[src/rtl/camo_key_sequencer_if.sv]
// Handshake bundle between the key/vector source and the camouflaged-datapath sequencer.
// The master drives key bits and test vectors, and the slave returns the capture results.
interface camo_key_sequencer_if #(
    parameter int IN_W  = 4,
    parameter int OUT_W = 3
);
    logic             key_valid;
    logic             key_ready;
    logic             key_bit;
    logic             vec_valid;
    logic             vec_ready;
    logic [IN_W-1:0]  vec_in;
    logic [OUT_W-1:0] vec_exp;
    logic             res_valid;
    logic [OUT_W-1:0] res_obs;
    logic             res_mismatch;

    modport master (
        output key_valid, key_bit, vec_valid, vec_in, vec_exp,
        input  key_ready, vec_ready, res_valid, res_obs, res_mismatch
    );

    modport slave (
        input  key_valid, key_bit, vec_valid, vec_in, vec_exp,
        output key_ready, vec_ready, res_valid, res_obs, res_mismatch
    );
endinterface

[src/rtl/camo_key_sequencer.sv]
// Serially loads and atomically commits a CAMO function-select key, resets the datapath,
// then applies handshaked test vectors and scores the captured responses.
module camo_key_sequencer #(
    parameter int NUM_CAMO   = 3,
    parameter int SEL_W      = 2,
    parameter int IN_W       = 4,
    parameter int OUT_W      = 3,
    parameter int SETTLE     = 2,
    parameter int DP_RST_CYC = 2
) (
    input  logic                      CLK,
    input  logic                      NRST,
    camo_key_sequencer_if.slave       bus,
    output logic [NUM_CAMO*SEL_W-1:0] camo_sel,
    output logic [IN_W-1:0]           dp_in,
    output logic                      dp_rst_n,
    input  logic [OUT_W-1:0]          dp_out,
    output logic [7:0]                err_cnt,
    output logic                      key_loaded,
    output logic                      busy
);
    localparam int KEY_W = NUM_CAMO * SEL_W;
    localparam int CNT_W = $clog2(KEY_W + 1);
    localparam int SET_W = (SETTLE > 1) ? $clog2(SETTLE + 1) : 1;
    localparam int RST_W = (DP_RST_CYC > 1) ? $clog2(DP_RST_CYC + 1) : 1;

    typedef enum logic [2:0] {
        IDLE,
        LOAD,
        DPRST,
        READY,
        WAIT
    } state_t;

    state_t           state;
    logic [KEY_W-1:0] shadow;
    logic [CNT_W-1:0] bit_cnt;
    logic [SET_W-1:0] settle_cnt;
    logic [RST_W-1:0] rst_cnt;
    logic [OUT_W-1:0] exp_q;
    logic             res_valid;
    logic [OUT_W-1:0] res_obs;
    logic             res_mismatch;

    logic             key_take;
    logic             vec_take;
    logic [KEY_W-1:0] key_next;
    logic [CNT_W-1:0] cnt_next;

    assign bus.key_ready    = (state == IDLE) || (state == LOAD) || (state == READY);
    assign bus.vec_ready    = (state == READY) && !bus.key_valid;
    assign bus.res_valid    = res_valid;
    assign bus.res_obs      = res_obs;
    assign bus.res_mismatch = res_mismatch;
    assign busy             = !((state == IDLE) || (state == READY));

    assign key_take = bus.key_valid && bus.key_ready;
    assign vec_take = bus.vec_valid && bus.vec_ready;
    // Key arrives LSB first, so new bits enter at the top and drift down.
    assign key_next = {bus.key_bit, shadow[KEY_W-1:1]};
    assign cnt_next = (state == LOAD) ? bit_cnt + CNT_W'(1) : CNT_W'(1);

    always_ff @(posedge CLK) begin
        if (!NRST) begin
            state        <= IDLE;
            shadow       <= '0;
            bit_cnt      <= '0;
            settle_cnt   <= '0;
            rst_cnt      <= '0;
            exp_q        <= '0;
            camo_sel     <= '0;
            dp_in        <= '0;
            dp_rst_n     <= 1'b1;
            res_valid    <= 1'b0;
            res_obs      <= '0;
            res_mismatch <= 1'b0;
            err_cnt      <= '0;
            key_loaded   <= 1'b0;
        end else begin
            res_valid <= 1'b0;
            case (state)
                IDLE, LOAD, READY: begin
                    if (key_take) begin
                        shadow     <= key_next;
                        bit_cnt    <= cnt_next;
                        key_loaded <= 1'b0;
                        if (cnt_next == CNT_W'(KEY_W)) begin
                            camo_sel   <= key_next;
                            key_loaded <= 1'b1;
                            err_cnt    <= '0;
                            dp_rst_n   <= 1'b0;
                            rst_cnt    <= RST_W'(DP_RST_CYC - 1);
                            bit_cnt    <= '0;
                            state      <= DPRST;
                        end else begin
                            state <= LOAD;
                        end
                    end else if (vec_take) begin
                        dp_in      <= bus.vec_in;
                        exp_q      <= bus.vec_exp;
                        settle_cnt <= SET_W'(SETTLE - 1);
                        state      <= WAIT;
                    end
                end
                DPRST: begin
                    if (rst_cnt == '0) begin
                        dp_rst_n <= 1'b1;
                        state    <= READY;
                    end else begin
                        rst_cnt <= rst_cnt - RST_W'(1);
                    end
                end
                WAIT: begin
                    if (settle_cnt == '0) begin
                        res_obs      <= dp_out;
                        res_mismatch <= (dp_out != exp_q);
                        res_valid    <= 1'b1;
                        if ((dp_out != exp_q) && (err_cnt != 8'hFF)) begin
                            err_cnt <= err_cnt + 8'd1;
                        end
                        state <= READY;
                    end else begin
                        settle_cnt <= settle_cnt - SET_W'(1);
                    end
                end
                default: state <= IDLE;
            endcase
        end
    end
endmodule

[src/flat_wrapper.sv]
// flat-port wrapper written by rule: the top's interface ports become plain ports
module camo_key_sequencer_flat 
#(
    parameter int NUM_CAMO   = 3,
    parameter int SEL_W      = 2,
    parameter int IN_W       = 4,
    parameter int OUT_W      = 3,
    parameter int SETTLE     = 2,
    parameter int DP_RST_CYC = 2
)
  (CLK, NRST, camo_sel, dp_in, dp_rst_n, dp_out, err_cnt, key_loaded, busy, bus_key_valid, bus_key_bit, bus_vec_valid, bus_vec_in, bus_vec_exp, bus_key_ready, bus_vec_ready, bus_res_valid, bus_res_obs, bus_res_mismatch);
  camo_key_sequencer_if #(.IN_W(IN_W), .OUT_W(OUT_W)) bus_i ();
  input  logic CLK;
  input  logic NRST;
  output logic [NUM_CAMO*SEL_W-1:0] camo_sel;
  output logic [IN_W-1:0] dp_in;
  output logic dp_rst_n;
  input  logic [OUT_W-1:0] dp_out;
  output logic [7:0] err_cnt;
  output logic key_loaded;
  output logic busy;
  input wire logic [$bits(bus_i.key_valid)-1:0] bus_key_valid;
  input wire logic [$bits(bus_i.key_bit)-1:0] bus_key_bit;
  input wire logic [$bits(bus_i.vec_valid)-1:0] bus_vec_valid;
  input wire logic [$bits(bus_i.vec_in)-1:0] bus_vec_in;
  input wire logic [$bits(bus_i.vec_exp)-1:0] bus_vec_exp;
  output wire logic [$bits(bus_i.key_ready)-1:0] bus_key_ready;
  output wire logic [$bits(bus_i.vec_ready)-1:0] bus_vec_ready;
  output wire logic [$bits(bus_i.res_valid)-1:0] bus_res_valid;
  output wire logic [$bits(bus_i.res_obs)-1:0] bus_res_obs;
  output wire logic [$bits(bus_i.res_mismatch)-1:0] bus_res_mismatch;
  assign bus_i.key_valid = bus_key_valid;
  assign bus_i.key_bit = bus_key_bit;
  assign bus_i.vec_valid = bus_vec_valid;
  assign bus_i.vec_in = bus_vec_in;
  assign bus_i.vec_exp = bus_vec_exp;
  assign bus_key_ready = bus_i.key_ready;
  assign bus_vec_ready = bus_i.vec_ready;
  assign bus_res_valid = bus_i.res_valid;
  assign bus_res_obs = bus_i.res_obs;
  assign bus_res_mismatch = bus_i.res_mismatch;
  camo_key_sequencer #(.NUM_CAMO(NUM_CAMO), .SEL_W(SEL_W), .IN_W(IN_W), .OUT_W(OUT_W), .SETTLE(SETTLE), .DP_RST_CYC(DP_RST_CYC)) u_core (.CLK(CLK), .NRST(NRST), .bus(bus_i), .camo_sel(camo_sel), .dp_in(dp_in), .dp_rst_n(dp_rst_n), .dp_out(dp_out), .err_cnt(err_cnt), .key_loaded(key_loaded), .busy(busy));
endmodule
[config.mk]
export PLATFORM = ihp-sg13g2
export DESIGN_NAME = camo_key_sequencer_flat
export DESIGN_NICKNAME = d
export VERILOG_FILES = /design/src/rtl/camo_key_sequencer_if.sv /design/src/rtl/camo_key_sequencer.sv /design/src/flat_wrapper.sv
export SDC_FILE = /design/constraint.sdc
export NUM_CORES = 1
export LEC_CHECK = 0
export ABC_AREA = 1
export CAP_MARGIN = 20
export CORE_MARGIN = 20
export CORE_UTILIZATION = 45
export DETAILED_ROUTE_END_ITERATION = 10
export DONT_BUFFER_PORTS = 1
export HOLD_SLACK_MARGIN = 0.1
export SLEW_MARGIN = 25
export SYNTH_ARGS = -nofsm -noshare
export SYNTH_HDL_FRONTEND = slang
export SYNTH_SLANG_ARGS = --single-unit
[constraint.sdc]
create_clock -name CLK -period 1.15 [get_ports CLK]
set_input_delay 0.115 -clock CLK [delete_from_list [all_inputs] [get_ports CLK]]
set_output_delay 0.115 -clock CLK [all_outputs]
set_load 0.005 [all_outputs]
==> impl_metrics.csv, run 1 <==
group,metric,value,unit
layout,insertedDiodeCount,0,
grt,wire_length_of_the_first_global_routing_pass,10900,um
flow_run,drv_cap,0,
synth,commonest_cells_post_synth,"inv_1 (44), dfrbpq_1 (43), a21oi_1 (35), o21ai_1 (31), nor2_1 (18)",
timing,timing.final.max_slew_violations,0,
routing,remaining_drc_errors,0,
setup_path,worst-endpoint-arrival,1.21,ns
floorplanning,core_area,8050,um^2
setup_path,maximum_fanout_encountered_on_the_critical_timing_path,8,
place,gp_routability_congestion,0.483,
status,outcome,"finished clean",
synth,synthMostInstantiatedCell,"inv_1",
setup_path,path_buf_inv,2,
timing,max_frequency,912,MHz
timing,holdWs,0.134,ns
place,postPlaceCellArea,4330,um^2
routing,drt.antenna.violating_nets,0,
routing,wl_per_cell,20.7,um
layout,finalNonFillerCells,351,
setup_path,critical_path.top_delay_family,"simple AND/OR/NAND/NOR gates",
pwr,pwr_density_cell,608,nW/um^2
floorplanning,core.rowCount,23,
synth,synth.top_cells.by_area,"dfrbpq_1 (54%), a21oi_1 (8.2%), o21ai_1 (7.3%)",
synth,post-synth-top-area-fraction,54.3,%
setup_path,worstSetupStartpointType,"flop",
clock_network,clk_path_buf_depth,2,
clock_network,insertion_delay,0.23,ns
layout,drive_gt1_share,17.4,%
layout,num-fill-cells,463,
setup_path,crit_path_top_delay_cell,"dfrbpq_2",
timing,max_slew_margin,92.1,%
pwr,cellLeakagePower,215,nW
clock_network,cts_buffers,9,
synth,netlist_instances,250,
floorplanning,die_height,133,um
synth,seq_area_frac_synth,54.3,%
floorplanning,initial_util,48.1,%
timing,fin_ws,0.0535,ns
place,detailedPlacementHpwl,5180,um
timing,setup_viol,0,
synth,netlist-cell-type-count,25,
layout,syn2layout_area_growth,26.0,%
floorplanning,die_width,133,um
timing,drv_fanout,0,
timing,period_minus_slack,1.10,ns
synth,synth.avg_cell_area,15.5,um^2
grt,antenna_violations_before_repair,0,
floorplanning,tapcell.inserted,0,
hold_path,min-delay-path-class,"in -> reg",
synth,ys_seq_elements,43,
place,dp_worst_setup_slack,-0.0819,ns
routing,routed-via-count,1823,
clock_network,clk_root_buffer_cell,"buf_4",
synth,yosys_warnings,1,
timing,clock-skew-final,0.00433,ns
floorplanning,io_pins,43,
synth,synth_top_cell_by_area,"dfrbpq_1",
place,dp.cells,311,
timing,unrepaired_setup_endpoints_after_global_routing,"yes",
grt,grt_start_max_net_pins,31,
synth,postSynth.topFlopCell,"dfrbpq_1",
setup_path,worst-endpoint-required,1.26,ns
grt,via_count_of_the_first_global_routing_pass,1807,
setup_path,cp_cell_sequence,"inv_4 > nor3_2 > nand3_1 > nand2_1 > nand2_2 > nor2b_2 > nand2_2 > nand2_2 > buf_8 > nand2_2 > nand2_2 > nor2_2",
setup_path,path_class,"reg -> reg",
routing,route.final.wire_length,7260,um
floorplanning,die_area,17600,um^2
grt,grt-ovfl-total,0,
pwr,vdd_ir_drop_max,4.63,mV
setup_path,worst_path_most_repeated_cell,"nand2_2",
clock_network,tritoncts,"built",
timing,timing.final.hold_violations,0,
layout,post-route-cell-area,4880,um^2
place,number_of_i_o_port_buffers,0,
clock_network,total_number_of_h_tree_levels,3,
layout,finalNetCount,363,
synth,netlist_area,3880,um^2
routing,dr.first_iter.drc_count,95,
routing,routed_via_density,5.19,
timing,tightest_slew,0.198,ns
grt,grt_util_all_layers,5.61,%
clock_network,clkSlewWorstSetupHoldPaths,0.05,ns
routing,count_of_tritonroute_iterations_in_the_first_routing_pass,4,
timing,layout_worst_path_cycle_share,95.3,%
setup_path,setup.worst_path.end_class,"flop",
clock_network,numClockSinks,43,
setup_path,cp_slowest_stage_delay,0.22,ns
-- kinds of logic after synthesis --
group | after synthesis | share of synthesized area (%)
xor gates and xnor gates | 3 | 1.12
AOI/OAI and AO/OA | 71 | 17.3
and+or+nand+nor | 77 | 18.1
buffers and inverters | 55 | 8.98
other | 1 | 0.187
DFF | 43 | 54.3
-- worst min-delay path: cells and delay by family --
kind | cells | cell delay [ns]
AO/OA/AOI/OAI | 1 | 0.03
buffers and inverters | 2 | 0.10
AND/OR/NAND/NOR | 1 | 0.09
-- layout make-up --
type,instances,area [um^2],share of cell area (%)
Clock buffer,9,131,2.67
Clock inverter,5,27.2,0.557
Inverter,46,263,5.39
Multi-Input combinational cell,151,1440,29.6
Sequential cell,43,2120,43.3
Tie cell,43,312,6.39
Timing Repair Buffer,54,591,12.1
-- cells in the final DEF (no fill, tap or decap), drive strengths merged --
cell	instances
a21o	1
a21oi	39
buf	50
dfrbpq	43
dlygate4sd3	13
inv	51
nand2	30
nand2b	4
nand3	8
nor2	21
nor2b	2
nor3	11
nor4	1
o21ai	31
tiehi	43
xnor2	3
-- sequential cells by signal, indices dropped and copies added, names as in the netlist --
register	count
u_core.rst_cnt	2
u_core.dp_rst_n	1
u_core.settle_cnt	2
u_core.exp_q	3
u_core.bus.res_obs	3
u_core.camo_sel	6
u_core.bus.res_mismatch	1
u_core.bus.res_valid	1
u_core.shadow	5
u_core.err_cnt	8
u_core.state	3
u_core.dp_in	4
u_core.key_loaded	1
u_core.bit_cnt	3
-- path summary, 6_finish.rpt --
path	endpoint	slack, ns	cells after the start	startpoint
worst max-delay path	u_core.err_cnt[2]$_SDFFE_PN0P_	0.05	12	u_core.state[0]$_SDFFE_PN0P_
worst min-delay path	u_core.err_cnt[7]$_SDFFE_PN0P_	0.13	4	NRST
worst max register to register	u_core.err_cnt[2]$_SDFFE_PN0P_	0.05	12	u_core.state[0]$_SDFFE_PN0P_
worst min register to register	u_core.bit_cnt[1]$_SDFFE_PN0P_	0.30	2	u_core.bit_cnt[1]$_SDFFE_PN0P_
-- routing by layer --
metal,vias to the layer above,global-route usage [%],wire [um]
Metal3,37,8.00,2820
Metal4,0,0.402,244
Metal2,794,15.0,4190
Metal5,-,0,0
Metal1,992,-,-
-- where the power goes --
group          internal [mW]  switching, mW  total, mW
clock                  0.300          0.330      0.631
combinational          0.107          0.142      0.249
sequential              2.07         0.0190       2.09
total                   2.48          0.491       2.97
-- metrics by stage --
step / setup TNS (ns) / util (%) / total power, mW
2_1_floorplan: 0 / - / 2.25
3_3_place_gp: -0.312 / 53.8 / 2.29
3_5_place_dp: -0.391 / 53.8 / 2.30
4_1_cts: 0 / 58.7 / 2.97
5_1_grt: -0.207 / 60.6 / 3.07
6_report: 0 / 60.6 / 2.97
-- timing repair --
item,CTS,global route
hold endpoints to repair,32,0
hold buffers,13,0
setup buffers,1,7
endpoints found under the setup margin,11,32
resized for setup,6,15
gates cloned,0,0
pin swaps,1,3
No activity file was read; power rests on OpenSTA's default activity.
==> inputs of run 2 (changes only) <==
--- a/config.mk
+++ b/config.mk
@@ -12,6 +12,7 @@
 export DETAILED_ROUTE_END_ITERATION = 10
 export DONT_BUFFER_PORTS = 1
 export HOLD_SLACK_MARGIN = 0.1
+export REMOVE_ABC_BUFFERS = 1
 export SLEW_MARGIN = 25
 export SYNTH_ARGS = -nofsm -noshare
 export SYNTH_HDL_FRONTEND = slang
==> impl_metrics.csv, run 2 (synthesis results as in run 1) <==
group,metric,value,unit
grt,via_count_of_the_first_global_routing_pass,1743,
layout,layout_common_cells,"inv_1 (48), tiehi (43), dfrbpq_1 (37), a21oi_1 (34), o21ai_1 (31)",
layout,post-route-util,57.6,%
setup_path,r2r_end,"u_core.err_cnt[1]$_SDFFE_PN0P_",
setup_path,maximum_fanout_encountered_on_the_critical_timing_path,5,
layout,max_flop_register,"u_core.err_cnt",
place,detailedPlacementHpwl,5220,um
pwr,p_int,2.45,mW
setup_path,timing.reg2reg.worst_path_depth,11,
timing,tns,0,ns
setup_path,worstSetupEndpoint,"u_core.err_cnt[1]$_SDFFE_PN0P_",
status,outcome,"finished, violations left",
timing,setup_viol,0,
pwr,p_sw_share,16.4,%
timing,max_slew_margin,91.6,%
hold_path,min-delay-path-class,"in -> reg",
routing,remaining_drc_errors,0,
floorplanning,core_area,8050,um^2
routing,drt.antenna.violating_nets,0,
layout,finalNetCount,346,
timing,holdWs,-0.0436,ns
timing,period_minus_slack,1.14,ns
pwr,vdd_ir_drop_max,4.79,mV
clock_network,cts_buffers,9,
timing,fin_ws,0.0105,ns
floorplanning,initial_util,48.1,%
grt,wire_length_of_the_first_global_routing_pass,10600,um
layout,most_common_cell_after_layout_fill_and_taps_aside,"inv_1",
pwr,clock_power_share,21.8,%
layout,insertedDiodeCount,0,
place,dp_worst_setup_slack,-0.0167,ns
layout,post-route-cell-area,4640,um^2
grt,grt_util_all_layers,5.55,%
grt,grt-ovfl-total,0,
floorplanning,die_area,17600,um^2
clock_network,insertion_delay,0.23,ns
floorplanning,io_pins,43,
pwr,cellLeakagePower,231,nW
floorplanning,core.rowCount,23,
setup_path,worst_path_most_repeated_cell,"nand2_2",
clock_network,clk_root_buffer_cell,"buf_4",
pwr,pwr_density_cell,632,nW/um^2
floorplanning,die_height,133,um
setup_path,crit_path_top_delay_cell,"dfrbpq_1",
setup_path,cp_slowest_stage_delay,0.19,ns
setup_path,worst-r2r-setup-slack,0.01,ns
timing,tightest_slew,0.212,ns
place,dp.cells,310,
pwr,pwr-share-comb,6.9,%
timing,drv_fanout,0,
pwr,total_switching_power,0.482,mW
timing,clock-skew-final,0.00343,ns
setup_path,r2r-start,"u_core.err_cnt[0]$_SDFFE_PN0P_",
timing,unrepaired_setup_endpoints_after_global_routing,"yes",
setup_path,cp_cell_sequence,"nand3_1 > nor3_2 > nand2_2 > nor2_2 > nand2_2 > nand2_2 > nand2_2 > buf_8 > nand2_2 > nand2_2 > nor2_2",
place,number_of_i_o_port_buffers,0,
clock_network,clk_path_buf_depth,2,
routing,count_of_tritonroute_iterations_in_the_first_routing_pass,4,
setup_path,worst-endpoint-required,1.27,ns
floorplanning,tapcell.inserted,0,
routing,routed-via-count,1686,
place,gp_routability_congestion,0.511,
setup_path,critPathLaunch,"u_core.err_cnt[0]$_SDFFE_PN0P_",
timing,max_frequency,878,MHz
routing,dr.first_iter.drc_count,64,
setup_path,path_class,"reg -> reg",
layout,reg.largest.list,"u_core.err_cnt (8), u_core.camo_sel (6), u_core.shadow (5)",
routing,routed_via_density,5.05,
pwr,report.power.total,2.93,mW
layout,syn2layout_area_growth,19.6,%
clock_network,total_number_of_h_tree_levels,3,
clock_network,numClockSinks,43,
grt,antenna_violations_before_repair,0,
place,postPlaceCellArea,4340,um^2
setup_path,worstSetupStartpointType,"flop",
timing,timing.final.hold_violations,30,
layout,finalNonFillerCells,334,
floorplanning,die_width,133,um
routing,wl_per_cell,20.3,um
timing,timing.final.max_slew_violations,0,
setup_path,setup.worst_path.end_class,"flop",
clock_network,tritoncts,"built",
clock_network,clkSlewWorstSetupHoldPaths,0.04,ns
routing,route.final.wire_length,6790,um
grt,grt_start_max_net_pins,32,
timing,layout_worst_path_cycle_share,99.1,%
layout,largest_register_ffs,8,
status,failed_checks,"negative hold slack",
setup_path,worst-endpoint-arrival,1.26,ns
layout,drive_gt1_share,18.0,%
pwr,pwr-share-seq,71.3,%
flow_run,drv_cap,0,
clock_network,postCtsHoldBufs,1,
[run 2: routing by layer]
| metal | routed length (um) | share of wire (%) | GRT usage (%) | up-vias |
|---|---|---|---|---|
| Metal1 | - | - | - | 962 |
| Metal2 | 3640 | 54 | 13.7 | 699 |
| Metal3 | 3040 | 45 | 9.02 | 25 |
| Metal4 | 105 | 1.5 | 0 | 0 |
| Metal5 | 0 | 0 | 0 | - |
[run 2: timing repair]
item | in CTS | in global routing
resized for setup | 6 | 11
pin swaps | 2 | 9
setup buffers | 2 | 7
endpoints found under the hold margin | 33 | 30
setup endpoints to repair | 9 | 25
[run 2: power by group through the flow]
stage | sequential, mW | clock [mW] | combinational, mW
after detailed placement | 2.11 | 0 | 0.186
after global routing | 2.09 | 0.723 | 0.229
after CTS | 2.09 | 0.663 | 0.191
after floorplan | 2.11 | 0 | 0.121
after global placement | 2.11 | 0 | 0.184
final | 2.09 | 0.638 | 0.202
[run 2: worst min-delay path by stage]
stage / startpoint / endpoint / depth (start not counted)
final: NRST / u_core.dp_rst_n$_SDFFE_PN1P_ / 1
after global routing: NRST / u_core.dp_rst_n$_SDFFE_PN1P_ / 1
after CTS: NRST / u_core.dp_rst_n$_SDFFE_PN1P_ / 1
after detailed placement: NRST / u_core.dp_rst_n$_SDFFE_PN1P_ / 1
after global placement: NRST / u_core.dp_rst_n$_SDFFE_PN1P_ / 1
after floorplan: NRST / u_core.dp_rst_n$_SDFFE_PN1P_ / 1
[run 2: final cells by class]
type / count / area [um^2]
sequential: 43 / 2120
tie: 43 / 312
clock inverter: 5 / 27.2
multi-input combinational: 151 / 1460
fill: 449 / 3420
inverter: 46 / 259
clock buffer: 9 / 131
timing repair buffer: 37 / 332
[run 2: critical path, delay by kind of cell, from the launching register on]
family / cells / cell delay (ns)
DFF: 1 / 0.19
buffers and inverters: 1 / 0.10
and+or+nand+nor: 10 / 0.73
==> inputs of run 3 (changes only) <==
--- a/config.mk
+++ b/config.mk
@@ -12,6 +12,7 @@
 export DETAILED_ROUTE_END_ITERATION = 10
 export DONT_BUFFER_PORTS = 1
 export HOLD_SLACK_MARGIN = 0.1
+export PLACE_DENSITY = 0.61
 export REMOVE_ABC_BUFFERS = 1
 export SLEW_MARGIN = 25
 export SYNTH_ARGS = -nofsm -noshare
==> constraint.sdc (replaced) <==
create_clock -name CLK -period 1.2 [get_ports CLK]
set_input_delay 0.12 -clock CLK [delete_from_list [all_inputs] [get_ports CLK]]
set_output_delay 0.12 -clock CLK [all_outputs]
set_load 0.005 [all_outputs]
==> impl_metrics.csv, run 3 (synthesis results as in run 1) <==
group,metric,value,unit
status,outcome,"finished clean",
floorplanning,tapcell.inserted,0,
routing,drt.antenna.violating_nets,0,
timing,fin_ws,0.0657,ns
setup_path,worst-endpoint-arrival,1.24,ns
layout,multiInputGateArea,1440,um^2
routing,count_of_tritonroute_iterations_in_the_first_routing_pass,4,
layout,most_common_cell_after_layout_fill_and_taps_aside,"inv_1",
place,gp_routability_congestion,0.495,
pwr,p_int,2.37,mW
timing,layout_worst_path_cycle_share,94.5,%
routing,routed_via_density,5.02,
layout,largest_register_ffs,8,
timing,drv_fanout,0,
timing,max_frequency,882,MHz
setup_path,worst-endpoint-required,1.31,ns
routing,dr.first_iter.drc_count,41,
pwr,pwr-share-seq,70.3,%
floorplanning,die_area,17600,um^2
clock_network,clk_root_buffer_cell,"buf_4",
flow_run,drv_cap,0,
routing,route.final.wire_length,6810,um
routing,routed-via-count,1701,
pwr,report.power.total,2.85,mW
timing,setup_viol,0,
clock_network,cts_buffers,9,
clock_network,clkSlewWorstSetupHoldPaths,0.04,ns
grt,via_count_of_the_first_global_routing_pass,1768,
grt,grt-ovfl-total,0,
setup_path,maximum_fanout_encountered_on_the_critical_timing_path,5,
floorplanning,die_height,133,um
timing,max_slew_margin,92.5,%
place,number_of_i_o_port_buffers,0,
layout,drive_gt1_share,16.2,%
layout,reg.largest.list,"u_core.err_cnt (8), u_core.camo_sel (6), u_core.shadow (5)",
clock_network,tritoncts,"built",
layout,finalNonFillerCells,339,
timing,holdWs,0.118,ns
hold_path,min-delay-path-class,"in -> reg",
timing,timing.final.hold_violations,0,
pwr,vdd_ir_drop_max,6.98,mV
pwr,p_sw_share,16.9,%
place,dp_worst_setup_slack,0.0663,ns
pwr,cellLeakagePower,220,nW
grt,antenna_violations_before_repair,0,
layout,insertedDiodeCount,0,
timing,unrepaired_setup_endpoints_after_global_routing,"yes",
layout,syn2layout_area_growth,23.3,%
pwr,clock_power_share,21.8,%
pwr,pwr_density_cell,596,nW/um^2
layout,max_flop_register,"u_core.err_cnt",
timing,clock-skew-final,0.00527,ns
grt,grt_start_max_net_pins,31,
pwr,pwr-share-comb,7.9,%
layout,num-fill-cells,474,
setup_path,setup.worst_path.end_class,"flop",
floorplanning,die_width,133,um
routing,wl_per_cell,20.1,um
grt,grt_util_all_layers,5.45,%
floorplanning,initial_util,48.1,%
clock_network,clk_path_buf_depth,2,
clock_network,numClockSinks,43,
place,detailedPlacementHpwl,4970,um
setup_path,worstSetupStartpointType,"flop",
timing,tightest_slew,0.188,ns
layout,register_area,2120,um^2
layout,post-route-util,59.4,%
pwr,total_switching_power,0.481,mW
timing,timing.final.max_slew_violations,0,
grt,wire_length_of_the_first_global_routing_pass,10400,um
layout,layout_common_cells,"inv_1 (48), tiehi (43), dfrbpq_1 (38), a21oi_1 (35), o21ai_1 (31)",
floorplanning,core_area,8050,um^2
floorplanning,core.rowCount,23,
place,dp.cells,306,
layout,finalNetCount,351,
routing,remaining_drc_errors,0,
timing,period_minus_slack,1.13,ns
setup_path,path_class,"reg -> reg",
clock_network,insertion_delay,0.23,ns
floorplanning,io_pins,43,
clock_network,total_number_of_h_tree_levels,3,
## run 3: timing repair
item / in CTS / in global routing
setup endpoints to repair: 0 / 21
hold buffers: 13 / 0
setup buffers: 0 / 1
resized for setup: 0 / 14
hold endpoints to repair: 32 / 0
## run 3: worst paths after layout
path / from / to / slack, ns / cells after the start
max reg2reg: u_core.bit_cnt[2]$_SDFFE_PN0P_ / u_core.err_cnt[6]$_SDFFE_PN0P_ / 0.07 / 11
min: bus_vec_valid / u_core.state[2]$_SDFFE_PN0P_ / 0.12 / 4
max: u_core.bit_cnt[2]$_SDFFE_PN0P_ / u_core.err_cnt[6]$_SDFFE_PN0P_ / 0.07 / 11
min reg2reg: u_core.exp_q[0]$_SDFFE_PN0P_ / u_core.exp_q[0]$_SDFFE_PN0P_ / 0.30 / 2
## run 3: layer usage
metal | track usage [%] | vias up | wire length (um)
Metal2 | 13.0 | 720 | 3580
Metal1 | - | 969 | -
Metal3 | 9.22 | 12 | 3170
Metal5 | 0 | - | 0
Metal4 | 0 | 0 | 59
## run 3: critical path, stage by stage (launching register included)
cell,delay [ns]
dfrbpq_1,0.21
nand2_2,0.08
nor2b_2,0.07
nand3_1,0.12
nand2_1,0.07
nand2_2,0.05
nor2b_2,0.06
nand2_2,0.08
nand2_2,0.07
buf_2,0.10
nand2_2,0.05
a21oi_2,0.05
## run 3: final cells by class
class / count / share of cell area, %
clock buffer: 9 / 2.73
sequential: 43 / 44.3
tie: 43 / 6.53
timing repair buffer: 42 / 10.3
multi-input combinational: 151 / 30.2
inverter: 46 / 5.43
clock inverter: 5 / 0.569
## run 3: per-stage QoR
step | area (um^2) | setup TNS, ns
3_5_place_dp | 4310 | 0
3_3_place_gp | 4310 | 0
2_1_floorplan | 4090 | -1.18
4_1_cts | 4680 | 0
6_report | 4780 | 0
5_1_grt | 4780 | -0.0736
## run 3: power groups by stage
stage               Combinational [mW]  Sequential, mW  Clock [mW]
floorplan                        0.116            2.03           0
global placement                 0.171            2.03           0
detailed placement               0.174            2.03           0
CTS                              0.213            2.00       0.651
global route                     0.255            2.01       0.698
finish                           0.225            2.01       0.621
